==> src/rtl/it_state_if.sv <==
// Instruction-side bundle between the decode stage and the IT-block tracker.
// Decode drives the instruction/qualifier signals; the tracker returns IT status.
interface it_state_if;
  logic        inst_vld;
  logic [15:0] inst;
  logic        it;
  logic [7:0]  cond;
  logic        b;
  logic        flush;
  logic        in_it;
  logic [3:0]  cur_cond;
  logic        last_it;
  logic [2:0]  it_rem;
  logic [7:0]  itstate;
  logic        it_err;

  modport master (
    output inst_vld, inst, it, cond, b, flush,
    input  in_it, cur_cond, last_it, it_rem, itstate, it_err
  );

  modport slave (
    input  inst_vld, inst, it, cond, b, flush,
    output in_it, cur_cond, last_it, it_rem, itstate, it_err
  );
endinterface

==> src/rtl/it_state.sv <==
// Thumb IT-block tracker: holds ITSTATE and reports the condition, position and
// remaining length of the IT block for the instruction retiring this cycle.
module it_state (
  input  logic      clk,
  input  logic      rst_n,
  it_state_if.slave bus
);

  logic [7:0] itstate_q, itstate_d;
  logic       it_err_q, it_err_d;
  logic       in_it;
  logic       last_it;
  logic       legal;
  logic [7:0] adv;
  logic [2:0] it_rem;

  assign in_it   = (itstate_q[3:0] != 4'b0000);
  assign last_it = (itstate_q[3:0] == 4'b1000);
  assign legal   = (bus.cond[3:0] != 4'b0000) && (bus.cond[7:4] != 4'hF);

  // firstcond[3:1] stays put; firstcond[0] and the mask shift together
  assign adv = (itstate_q[2:0] == 3'b000) ? 8'h00
                                          : {itstate_q[7:5], itstate_q[3:0], 1'b0};

  always_comb begin
    it_rem = 3'd0;
    if (itstate_q[0])      it_rem = 3'd4;
    else if (itstate_q[1]) it_rem = 3'd3;
    else if (itstate_q[2]) it_rem = 3'd2;
    else if (itstate_q[3]) it_rem = 3'd1;
  end

  always_comb begin
    itstate_d = itstate_q;
    it_err_d  = 1'b0;
    if (bus.flush) begin
      itstate_d = 8'h00;
    end else if (bus.inst_vld) begin
      if (in_it) begin
        if (bus.it) begin
          // nested IT: abandon the enclosing block rather than load the new one
          it_err_d  = 1'b1;
          itstate_d = 8'h00;
        end else begin
          itstate_d = adv;
          if (bus.b && !last_it) it_err_d = 1'b1;
        end
      end else if (bus.it) begin
        if (legal) itstate_d = bus.cond;
        else       it_err_d  = 1'b1;
      end
    end
  end

  always_ff @(posedge clk or negedge rst_n) begin
    if (!rst_n) begin
      itstate_q <= 8'h00;
      it_err_q  <= 1'b0;
    end else begin
      itstate_q <= itstate_d;
      it_err_q  <= it_err_d;
    end
  end

  assign bus.in_it    = in_it;
  assign bus.cur_cond = in_it ? itstate_q[7:4] : 4'hE;
  assign bus.last_it  = last_it;
  assign bus.it_rem   = it_rem;
  assign bus.itstate  = itstate_q;
  assign bus.it_err   = it_err_q;

endmodule

==> src/flat_wrapper.sv <==
// flat-port wrapper written by rule: the top's interface ports become plain ports
module it_state_flat 
  (clk, rst_n, bus_inst_vld, bus_inst, bus_it, bus_cond, bus_b, bus_flush, bus_in_it, bus_cur_cond, bus_last_it, bus_it_rem, bus_itstate, bus_it_err);
  it_state_if bus_i ();
  input  logic clk;
  input  logic rst_n;
  input wire logic [$bits(bus_i.inst_vld)-1:0] bus_inst_vld;
  input wire logic [$bits(bus_i.inst)-1:0] bus_inst;
  input wire logic [$bits(bus_i.it)-1:0] bus_it;
  input wire logic [$bits(bus_i.cond)-1:0] bus_cond;
  input wire logic [$bits(bus_i.b)-1:0] bus_b;
  input wire logic [$bits(bus_i.flush)-1:0] bus_flush;
  output wire logic [$bits(bus_i.in_it)-1:0] bus_in_it;
  output wire logic [$bits(bus_i.cur_cond)-1:0] bus_cur_cond;
  output wire logic [$bits(bus_i.last_it)-1:0] bus_last_it;
  output wire logic [$bits(bus_i.it_rem)-1:0] bus_it_rem;
  output wire logic [$bits(bus_i.itstate)-1:0] bus_itstate;
  output wire logic [$bits(bus_i.it_err)-1:0] bus_it_err;
  assign bus_i.inst_vld = bus_inst_vld;
  assign bus_i.inst = bus_inst;
  assign bus_i.it = bus_it;
  assign bus_i.cond = bus_cond;
  assign bus_i.b = bus_b;
  assign bus_i.flush = bus_flush;
  assign bus_in_it = bus_i.in_it;
  assign bus_cur_cond = bus_i.cur_cond;
  assign bus_last_it = bus_i.last_it;
  assign bus_it_rem = bus_i.it_rem;
  assign bus_itstate = bus_i.itstate;
  assign bus_it_err = bus_i.it_err;
  it_state u_core (.clk(clk), .rst_n(rst_n), .bus(bus_i));
endmodule
==> config.mk <==
export PLATFORM = asap7
export DESIGN_NAME = it_state_flat
export DESIGN_NICKNAME = d
export VERILOG_FILES = /design/src/rtl/it_state_if.sv /design/src/rtl/it_state.sv /design/src/flat_wrapper.sv
export SDC_FILE = /design/constraint.sdc
export NUM_CORES = 1
export LEC_CHECK = 0
export ABC_CLOCK_PERIOD_IN_PS = 330
export BUFFER_PORTS_ARGS = -buffer_cell BUFx2_ASAP7_75t_R
export CAP_MARGIN = 20
export CORE_UTILIZATION = 40
export CORNER = TC
export CTS_BUF_LIST = BUFx4_ASAP7_75t_R BUFx8_ASAP7_75t_R
export CTS_CLUSTER_DIAMETER = 40
export CTS_CLUSTER_SIZE = 30
export DETAILED_ROUTE_END_ITERATION = 6
export PLACE_DENSITY = 0.87
export SYNTH_ARGS = -nofsm -noshare
export SYNTH_HDL_FRONTEND = slang
export SYNTH_SLANG_ARGS = --single-unit
==> constraint.sdc <==
# times in ps, capacitances in fF
create_clock -name clk -period 330 [get_ports clk]
set_input_delay 33 -clock clk [delete_from_list [all_inputs] [get_ports clk]]
set_output_delay 33 -clock clk [all_outputs]
set_load 1 [all_outputs]
==> run metrics, run 1 <==
run status=complete, no violations; DR pass1 iterations=2; Max Cap Viol=0; Die H=6.753 µm; maximum clock path buffer count=2; pwr/cell area=10670 mW/mm²; Initial Util=41.92%; Via Count=slightly above 800; DRT Wirelength=approximately 210 µm; Area Overhead vs Synth=43.22%; CP cell instances=AND4x1, BUFx3, OR2x4, BUFx2; FF-to-FF path depth=5; hold crit path type=in2async; worst r2r src=u_core.bus.itstate[0]; Resized cells post-CTS=0; Clk Tree Root Cell=BUFx4; nets=146; H-tree depth=1; LEAKAGE=around 9.2 nW; final std cells w/o fill=149; # Post-CTS Setup Buffers=0; Rel. slew slack=about three quarters; area of the multi-input gates=between 4 and 5 µm²; Final Setup Violations=0; Std-Cell Rows=17; Highest Clock Rate=3520 MHz; # hold bufs at CTS=3; post-synthesis cell area=approximately 9 µm²; I/O pin count=48; Reg clk slew, reported paths=between 15 and 20 ps; VDD IR max=0.003137 V; Max Slew Vio Count=0; worst slew pin tran=78.88 ps; Tcrit/Tclk final=between 80% and 90%; ranking of synthesized cells by area=DFFASRHQNx1 (38%), NOR2x1 (8.7%), OA21x2 (7.9%); vias in the first global route=816; Hold Fails Final Rpt=0; WP data required=just under 300 ps; Tmin final=between 200 and 300 ps; GRT Overall Usage=5.924%; unrepaired setup endpoints after global routing=false; Slowest cell on crit path=DFFASRHQNx1; worst r2r dst=u_core.bus.itstate[0]; total grt overflow=0; Clock Skews=approximately 2.3 ps; Inst Count DP=roughly 140; CTS tree=built; Die ar.=~46 µm²; detailed placement HPWL=~170 µm; pin count of the biggest net entering global routing=11; sequential share of the synthesized area=approximately 38%; largest area contributor in the netlist=DFFASRHQNx1; DR iter-0 viols=16; share of layout cells above drive strength 1=between 40% and 50%; Gate Count Post-Synth=71; synthesized flop and latch total=9; Seq. cell area=3.412 µm²; Netlist cell types=19; fraction of post-synthesis cell area in the top cell type by area=37.74%; Fill cells=131; area of the core=21.56 µm²; number of remaining DRC errors=0; Worst Path Max Fanout=9; ANT nets after route=0; clock latency on the worst-skew pair=between 40 and 50 ps; antenna cells=0; WP data arrival=~250 ps; Worst path max stage delay=slightly above 80 ps; Critical Path Source Type=flip-flop; first-pass GRT wire length=~330 µm; YS warnings=1; Vias/cell=5.523; Sum Neg Setup Slack=0 ps; FF-to-FF setup slack=between 60 and 70 ps; GPL Wtd Cong=0.5087; Avg WL per Cell=about 1.4 µm; syn_area_per_cell=between 0.1 and 0.15 µm²; clock sinks=9; Setup CP Type=reg2out; Die W=roughly 6.8 µm; total power=between 100 and 150 µW; TritonCTS Buffers=3; input/output buffers=31; CP Capture Type=output pin
## how the worst max path moves through the flow
| stage | end | cells after the start | slack [ps] | startpoint |
|---|---|---|---|---|
| floorplan | u_core.bus.itstate[0] | 7 | 66 | u_core.bus.itstate[0] |
| global placement | u_core.bus.itstate[0] | 5 | 71 | u_core.bus.itstate[0] |
| detailed placement | u_core.bus.itstate[0] | 5 | 66 | u_core.bus.itstate[0] |
| CTS | bus_cur_cond[3] | 4 | 46 | u_core.bus.itstate[0] |
| global route | bus_cur_cond[2] | 4 | 40 | u_core.bus.itstate[0] |
| finish | bus_cur_cond[2] | 4 | 46 | u_core.bus.itstate[0] |
## kinds of logic (layout without fill, tap and decap cells)
| logic type | after synthesis | in the layout | share of synthesized area [%] |
|---|---|---|---|
| AOI/OAI and AO/OA | 17 | 17 | 20.65 |
| and+or+nand+nor | 30 | 30 | 31.77 |
| DFF | 9 | 9 | 37.74 |
| other | 1 | 9 | 0.4839 |
| buffers and inverters | 14 | 50 | 9.355 |
## layer usage
metal / wire length (µm) / share of wire (%) / global-route usage, % / up-vias
M7: 0 / 0 / 0 / -
M2: 71 / 34 / 11.43 / 449
M4: 29 / 14 / 3.272 / 15
M5: 11 / 5.3 / 2.660 / 0
M6: 0 / 0 / 0 / 0
M3: 96 / 46 / 11.79 / 46
M1: - / - / - / 313
## worst max-delay path: cells and delay by family, from the launching register on
kind                   cells  cell delay [ps]
flip-flops                 1               81
AND/OR/NAND/NOR            2               72
buffers and inverters      2               48
## flip-flops by register name (all words and copies together) (netlist names)
register / count
u_core.bus.it_err: 1
u_core.bus.itstate: 8
## power breakdown
group | total (mW) | switching (mW) | internal (mW)
Sequential | 0.0393 | 0.00781 | 0.0315
Clock | 0.0296 | 0.0126 | 0.0170
Combinational | 0.0692 | 0.0302 | 0.0391
Total | 0.138 | 0.0506 | 0.0876
## Yosys cell counts, drive strengths merged
cell        n
AO21        4
INV        11
NAND2       5
AO221       1
OR2         6
OA21        7
TIEHI       1
AND2        3
DFFASRHQN   9
NOR2        9
BUF         3
AND3        4
AO32        4
AOI211      1
NAND3       1
AND4        2
## placed cells by master, fill, tap and decap left out, types with 2 or more instances in the layout
| master | n |
|---|---|
| AO32x1 | 4 |
| AND4x1 | 2 |
| NAND2x1 | 5 |
| DFFASRHQNx1 | 9 |
| OR2x2 | 3 |
| INVx1 | 11 |
| NOR2x1 | 9 |
| BUFx4 | 3 |
| AND2x2 | 2 |
| BUFx2 | 34 |
| TIEHIx1 | 9 |
| AND3x1 | 4 |
| OR2x4 | 3 |
| AO21x1 | 4 |
| OA21x2 | 7 |
## metrics by stage
| stage | util, % | cell area (µm²) | hold slack, ps | setup WS (ps) |
|---|---|---|---|---|
| finish | 60.04 | 12.95 | 8.124 | 45.90 |
| global route | 60.04 | 12.95 | 8.465 | 39.65 |
| CTS | 60.04 | 12.95 | 7.995 | 45.96 |
| global placement | 57.34 | 12.36 | 34.47 | 70.89 |
| floorplan | - | 9.390 | 11.84 | 66.22 |
| detailed placement | 57.34 | 12.36 | 35.68 | 66.28 |
## layout make-up
cell class,count,area share [%]
Inverter,11,3.716
Tie cell,9,3.041
Clock inverter,1,0.4505
Timing Repair Buffer,35,19.82
Sequential cell,9,26.35
Multi-Input combinational cell,47,36.60
Tap cell,34,7.658
Clock buffer,3,2.365
Power figures use the tool's default switching activity.
==> run 2: changes to the inputs <==
--- a/config.mk
+++ b/config.mk
@@ -8,13 +8,15 @@
 export ABC_CLOCK_PERIOD_IN_PS = 330
 export BUFFER_PORTS_ARGS = -buffer_cell BUFx2_ASAP7_75t_R
 export CAP_MARGIN = 20
-export CORE_UTILIZATION = 40
+export CELL_PAD_IN_SITES_DETAIL_PLACEMENT = 0
+export CELL_PAD_IN_SITES_GLOBAL_PLACEMENT = 1
+export CORE_UTILIZATION = 31
 export CORNER = TC
 export CTS_BUF_LIST = BUFx4_ASAP7_75t_R BUFx8_ASAP7_75t_R
 export CTS_CLUSTER_DIAMETER = 40
 export CTS_CLUSTER_SIZE = 30
 export DETAILED_ROUTE_END_ITERATION = 6
-export PLACE_DENSITY = 0.87
+export PLACE_DENSITY = 0.92
 export SYNTH_ARGS = -nofsm -noshare
 export SYNTH_HDL_FRONTEND = slang
 export SYNTH_SLANG_ARGS = --single-unit
==> run 2 against run 1 <==
Sequential share of layout area down 0.32 points; final cell count increased by 2.7%; core utilization shrank 12 points; flip-flop and latch count unchanged; largest cell class unchanged; highest routed layer unchanged.
==> run metrics, run 2 (synthesized netlist as in run 1, its figures left out) <==
Vias/cell=5.248 (-5.0%); Tmin final=279.4 ps (-4.708 ps); Clock Skews=1.555 ps (-0.7415 ps); GRT Overall Usage=5.399% (-0.53 points); total grt overflow=0 (unchanged); FF-to-FF path depth=5 (unchanged); Max Cap Viol=0 (unchanged); hold crit path type=in2async; Highest Clock Rate=3579 MHz (+1.7%); first-pass GRT wire length=353 µm (+6.0%); FF-to-FF setup slack=65 ps (+2 ps); worst r2r src=u_core.bus.itstate[0]; Area Overhead vs Synth=44.99%; unrepaired setup endpoints after global routing=false; Fill cells=163 (+24%); I/O pin count=48 (unchanged); Initial Util=32.96% (-9.0 points); vias in the first global route=838 (+2.7%); LEAKAGE=9.308 nW (+0.74%); number of remaining DRC errors=0 (unchanged); Hold Fails Final Rpt=0 (unchanged); pin count of the biggest net entering global routing=11 (unchanged); M2 WL=72 µm (+1.4%); worst slew pin tran=74.97 ps (-3.908 ps); area of the core=27.43 µm² (+27%); post-place setup slack=68.79 ps (+2.505 ps); DRT Wirelength=213 µm (+2.4%); Tcrit/Tclk final=84.66% (-1.4 points); Final Setup Violations=0 (unchanged); Clk Tree Root Cell=BUFx4; Seq. cell area=3.412 µm² (unchanged); M3 Wirelength=98 µm (+2.1%); nets=146 (unchanged); CP Capture Type=output pin; DR iter-0 viols=3 (-13); clock sinks=9 (unchanged); Critical Path Source Type=flip-flop; Std-Cell Rows=19 (+2); # Post-CTS Setup Buffers=0 (unchanged); CTS tree=built; WP data required=297 ps (about the same); TritonCTS Buffers=3 (unchanged); most common cell after layout, fill and taps aside=BUFx2; run status=complete, no violations; H-tree depth=1 (unchanged); antenna cells=0 (unchanged); WP data arrival=246 ps (-5 ps); slack of the critical path=50.61 ps (+4.708 ps); Die W=7.400 µm (+9.6%); ANT nets after route=0 (unchanged); Via Count=803 (-2.4%); number of flip-flops in the largest register=8 (unchanged); Reg clk slew, reported paths=15 ps (about the same); Setup CP Type=reg2out; Sum Neg Setup Slack=0 ps (unchanged); Die ar.=54.76 µm² (+20%); input/output buffers=31 (unchanged); area of the multi-input gates=4.739 µm² (unchanged); clock latency on the worst-skew pair=47 ps (about the same); pwr/cell area=10830 mW/mm² (+1.5%); most frequent cells in the layout=BUFx2 (34), INVx1 (11), NOR2x1 (9), DFFASRHQNx1 (9), TIEHIx1 (9); Max Slew Vio Count=0 (unchanged); share of layout cells above drive strength 1=48.70% (unchanged); Worst Path Max Fanout=9 (unchanged); detailed placement HPWL=171.6 µm (+2.2%); Die H=7.400 µm (+9.6%); Rel. slew slack=76.57% (+1.2 points); GPL Wtd Cong=0.5031 (-1.1%); VDD IR max=0.004043 V (+29%); Critical path origin=u_core.bus.itstate[0]; DR pass1 iterations=3 (+1); worst r2r dst=u_core.bus.itstate[0]; M4 WL post-DR=28 µm (-3.4%); maximum clock path buffer count=2 (unchanged); Avg WL per Cell=1.392 µm (-0.27%)
==> run 2: changes by cell type in the layout (fill, tap and decap cells not counted), sizes merged <==
cell	before	now
INV	12	11
BUF	38	39
==> run 2: layer usage <==
layer	share of wire [%]	GRT usage (%)
M2	34	10.69
M5	6.6	2.936
M3	46	10.15
M4	13	2.953
M7	0	0
M6	0	0
==> run 2: worst max-delay path by stage <==
stage / to / cells after the start
final: bus_cur_cond[3] / 4
after global routing: bus_cur_cond[3] / 4
after CTS: bus_cur_cond[3] / 4
after detailed placement: u_core.bus.itstate[0] / 5
after global placement: u_core.bus.itstate[0] / 5
after floorplan: u_core.bus.itstate[0] / 7
==> run 2: area by class of cell <==
class	instances	area share, %
Tap cell	38	8.454
Multi-Input combinational cell	47	36.15
Timing Repair Buffer	35	19.58
Sequential cell	9	26.03
Tie cell	9	3.003
Clock buffer	4	3.115
Inverter	11	3.671
==> run 2: critical path, cell delays in order (launching register included) <==
cell	delay (ps)
DFFASRHQNx1	80
AND4x1	44
BUFx3	29
OR2x4	28
BUFx2	18
==> run 2: stage by stage <==
step,hold WS (ps),power [mW],area (µm²),std cells,utilization [%]
global placement,35.00,0.1082,12.48,146,45.51
global route,15.35,0.1487,13.11,153,47.79
floorplan,11.84,0.08672,9.390,79,-
detailed placement,35.72,0.1090,12.48,146,45.51
finish,15.34,0.1420,13.11,153,47.79
CTS,14.90,0.1431,13.11,153,47.79
==> run 2: power breakdown <==
part,leakage (nW),total [mW],switching (mW),internal [mW]
combinational,7.41,0.0692,0.0302,0.0390
clock,0.477,0.0335,0.0119,0.0216
sequential,1.42,0.0392,0.00769,0.0315
==> run 2: timing repair <==
| action | in CTS | in global routing |
|---|---|---|
| hold buffers | 3 | 0 |
| hold endpoints to repair | 9 | 0 |
| resized for setup | 0 | 0 |
==> run 3: changes to the inputs <==
--- a/config.mk
+++ b/config.mk
@@ -5,18 +5,19 @@
 export SDC_FILE = /design/constraint.sdc
 export NUM_CORES = 1
 export LEC_CHECK = 0
-export ABC_CLOCK_PERIOD_IN_PS = 330
+export ABC_AREA = 1
+export ABC_CLOCK_PERIOD_IN_PS = 280
 export BUFFER_PORTS_ARGS = -buffer_cell BUFx2_ASAP7_75t_R
 export CAP_MARGIN = 20
 export CELL_PAD_IN_SITES_DETAIL_PLACEMENT = 0
 export CELL_PAD_IN_SITES_GLOBAL_PLACEMENT = 1
-export CORE_UTILIZATION = 31
+export CORE_UTILIZATION = 36
 export CORNER = TC
 export CTS_BUF_LIST = BUFx4_ASAP7_75t_R BUFx8_ASAP7_75t_R
 export CTS_CLUSTER_DIAMETER = 40
 export CTS_CLUSTER_SIZE = 30
 export DETAILED_ROUTE_END_ITERATION = 6
-export PLACE_DENSITY = 0.92
+export PLACE_DENSITY = 0.94
 export SYNTH_ARGS = -nofsm -noshare
 export SYNTH_HDL_FRONTEND = slang
 export SYNTH_SLANG_ARGS = --single-unit
==> constraint.sdc (replaced) <==
# times in ps, capacitances in fF
create_clock -name clk -period 280 [get_ports clk]
set_input_delay 28 -clock clk [delete_from_list [all_inputs] [get_ports clk]]
set_output_delay 28 -clock clk [all_outputs]
set_load 1 [all_outputs]
==> run 3 against run 2 <==
Synthesized cell count increased by 45%; sequential power increased by 62%; critical path depth increased by 1; worst setup slack got worse by 36 ps; register-to-register slack got worse by 40 ps; die area increased by 15%; combinational power increased to 3.6 times the previous value; clock skew decreased by 0.40 ps; clock-buffer cell count unchanged; core utilization increased by 3.5 points; global-route usage about the same; first-iteration DRC count increased by 33%.
==> run metrics, run 3 <==
run status=complete, no violations; Sum Neg Setup Slack=0 ps (unchanged); Die H=7.929 µm (+7.1%); minimum hold slack=9.941 ps (-5.404 ps); number of flip-flops in the largest register=8 (unchanged); most common cell after layout, fill and taps aside=BUFx2; LEAKAGE=12.83 nW (+38%); unrepaired setup endpoints after global routing=false; VDD IR max=0.01176 V (+190%); pwr/cell area=20360 mW/mm² (+88%); Die ar.=62.87 µm² (+15%); DR pass1 iterations=2 (-1); Inst Count DP=183 (+25%); instance count on the critical path=5 (+1); Tcrit/Tclk final=roughly 95%; Worst Path Max Fanout=9 (unchanged); TritonCTS Buffers=3 (unchanged); synthesized flop and latch total=9 (unchanged); ranking of synthesized cells by area=DFFASRHQNx1 (27%), NAND3x1 (11%), NAND2x1 (9.0%); design area=17.13 µm² (+31%); sequential share of the synthesized area=26.96% (-11 points); worst path buffer plus inverter count=3 (+1); Tmin final=about 270 ps; Worst path max stage delay=79 ps (about the same); Final Core Density=51.33% (+3.5 points); nets=180 (+23%); Top FF cell, synth=DFFASRHQNx1; CP cell instances=NAND3x2, NOR2x2, BUFx3, INVx1, BUFx2; first-pass GRT wire length=418 µm (+18%); FF-to-FF setup slack=25 ps (-40 ps); Highest Clock Rate=between 3000 and 4000 MHz; worst r2r src=u_core.bus.itstate[1]; worst setup path endpoint=bus_in_it; M4 WL post-DR=28 µm (unchanged); post-place setup slack=28.42 ps (-40.36 ps); WP data arrival=237 ps (-9 ps); Clock Skews=1.159 ps (-0.3964 ps); Netlist cell types=23 (+4); Critical path origin=u_core.bus.itstate[1]; M2 WL=85 µm (+18%); area of the core=33.37 µm² (+22%); CTS tree=built; Critical Path Source Type=flip-flop; clock sinks=9 (unchanged); DRT Wirelength=247 µm (+16%); share of layout cells above drive strength 1=44.97% (-3.7 points); most frequent cells in the layout=BUFx2 (33), NAND2x1 (13), INVx1 (12), AND2x2 (12); Max Slew Vio Count=0 (unchanged); I/O pin count=48 (unchanged); Reg clk slew, reported paths=14 ps (about the same); WP data required=252 ps (-45 ps); Final Setup Violations=0 (unchanged); clock latency on the worst-skew pair=46 ps (about the same); total grt overflow=0 (unchanged); final std cells w/o fill=191 (+25%); Slowest cell on crit path=DFFASRHQNx1; count leader, synth=NAND2x1; YS warnings=1 (unchanged); Initial Util=37.92% (+5.0 points); Top Family by Delay on Critical Path=flip-flops; Setup CP Type=reg2out; number of remaining DRC errors=0 (unchanged); GPL Wtd Cong=0.4758 (-5.4%); pin count of the biggest net entering global routing=10 (-1); GRT Overall Usage=5.377% (-0.022 points); post-synthesis cell area=12.66 µm² (+40%); Via Count=969 (+21%); detailed placement HPWL=221.2 µm (+29%); Std-Cell Rows=21 (+2); Gate Count Post-Synth=103 (+45%); Rel. slew slack=73.55% (-3.0 points); maximum clock path buffer count=2 (unchanged); Clk Tree Root Cell=BUFx4; Hold Fails Final Rpt=0 (unchanged); Synth top cells by count=NAND2x1 (13), AND2x2 (12), INVx1 (12); vias in the first global route=1064 (+27%); H-tree depth=1 (unchanged); hold crit path type=in2async; Area Overhead vs Synth=35.37%; syn_area_per_cell=0.1229 µm² (-3.5%); largest area contributor in the netlist=DFFASRHQNx1; CP Capture Type=output pin; worst slew pin tran=84.65 ps (+9.680 ps); Vias/cell=5.073 (-3.3%); antenna cells=0 (unchanged); Die W=7.929 µm (+7.1%); FF-to-FF path depth=7 (+2); input/output buffers=31 (unchanged); fraction of post-synthesis cell area in the top cell type by area=26.96% (-11 points); M3 Wirelength=119 µm (+21%); Max Cap Viol=0 (unchanged); worst r2r dst=u_core.bus.itstate[2]; total power=348.8 µW (+150%); DR iter-0 viols=4 (+1); ys async rst share=100.0% (unchanged); placed instance area=16.34 µm² (+31%); slack of the critical path=14.81 ps (-35.80 ps); Avg WL per Cell=1.293 µm (-7.1%); ANT nets after route=0 (unchanged)
==> run 3: changes by cell type in the layout (fill, tap and decap cells not counted), sizes merged, moves of 3 or more <==
| cell | before | now |
|---|---|---|
| NAND2 | 5 | 14 |
| NAND3 | 1 | 10 |
| BUF | 39 | 43 |
| AO32 | 4 | 0 |
| OAI21 | 0 | 9 |
| INV | 11 | 16 |
| AO21 | 4 | 7 |
| OA21 | 7 | 2 |
| AND2 | 3 | 12 |
| OR2 | 6 | 0 |
==> run 3: area by class of cell <==
cell class,instances,area [µm²]
timing repair buffer,39,2.989
multi-input combinational,72,7.873
sequential,9,3.412
inverter,16,0.8311
tie,9,0.3937
clock buffer,4,0.4082
tap,42,1.225
fill,197,16.24
==> run 3: cells by family (layout without fill, tap and decap cells) <==
| family | Yosys count | in the layout | synth area share (%) |
|---|---|---|---|
| and+or+nand+nor | 52 | 52 | 45.62 |
| buffers and inverters | 21 | 59 | 10.48 |
| AOI/OAI and AO/OA | 20 | 20 | 16.59 |
| DFF | 9 | 9 | 26.96 |
| other | 1 | 9 | 0.3456 |
==> run 3: worst min-delay path: stages <==
cell   delay, ps
BUFx2         13
BUFx2         16
BUFx2         28
==> run 3: worst min-delay path by stage <==
stage,from,to,slack (ps),cells after the start
2_1_floorplan,rst_n,u_core.bus.it_err,7,0
3_3_place_gp,rst_n,u_core.bus.itstate[4],29,1
3_5_place_dp,rst_n,u_core.bus.itstate[4],29,1
4_1_cts,rst_n,u_core.bus.itstate[4],10,3
5_1_grt,rst_n,u_core.bus.itstate[1],12,3
6_report,rst_n,u_core.bus.itstate[7],10,3
==> run 3: what timing repair did <==
action	CTS	global route
hold buffers	2	0
endpoints found under the setup margin	2	0
resized for setup	0	0
endpoints found under the hold margin	9	0
setup buffers	2	0
==> run 3: power breakdown <==
group	switching (mW)	leakage (nW)	internal (mW)	total, mW
combinational	0.134	11.0	0.114	0.247
sequential	0.0132	1.37	0.0502	0.0634
clock	0.0126	0.477	0.0254	0.0380
==> run 3: per-layer routing <==
layer / track usage (%) / share of wire [%] / vias to the layer above
M7: 0 / 0 / -
M4: 2.066 / 11 / 16
M3: 10.89 / 48 / 43
M5: 2.929 / 5.7 / 0
M1: - / - / 404
M2: 10.50 / 34 / 506
M6: 0 / 0 / 0
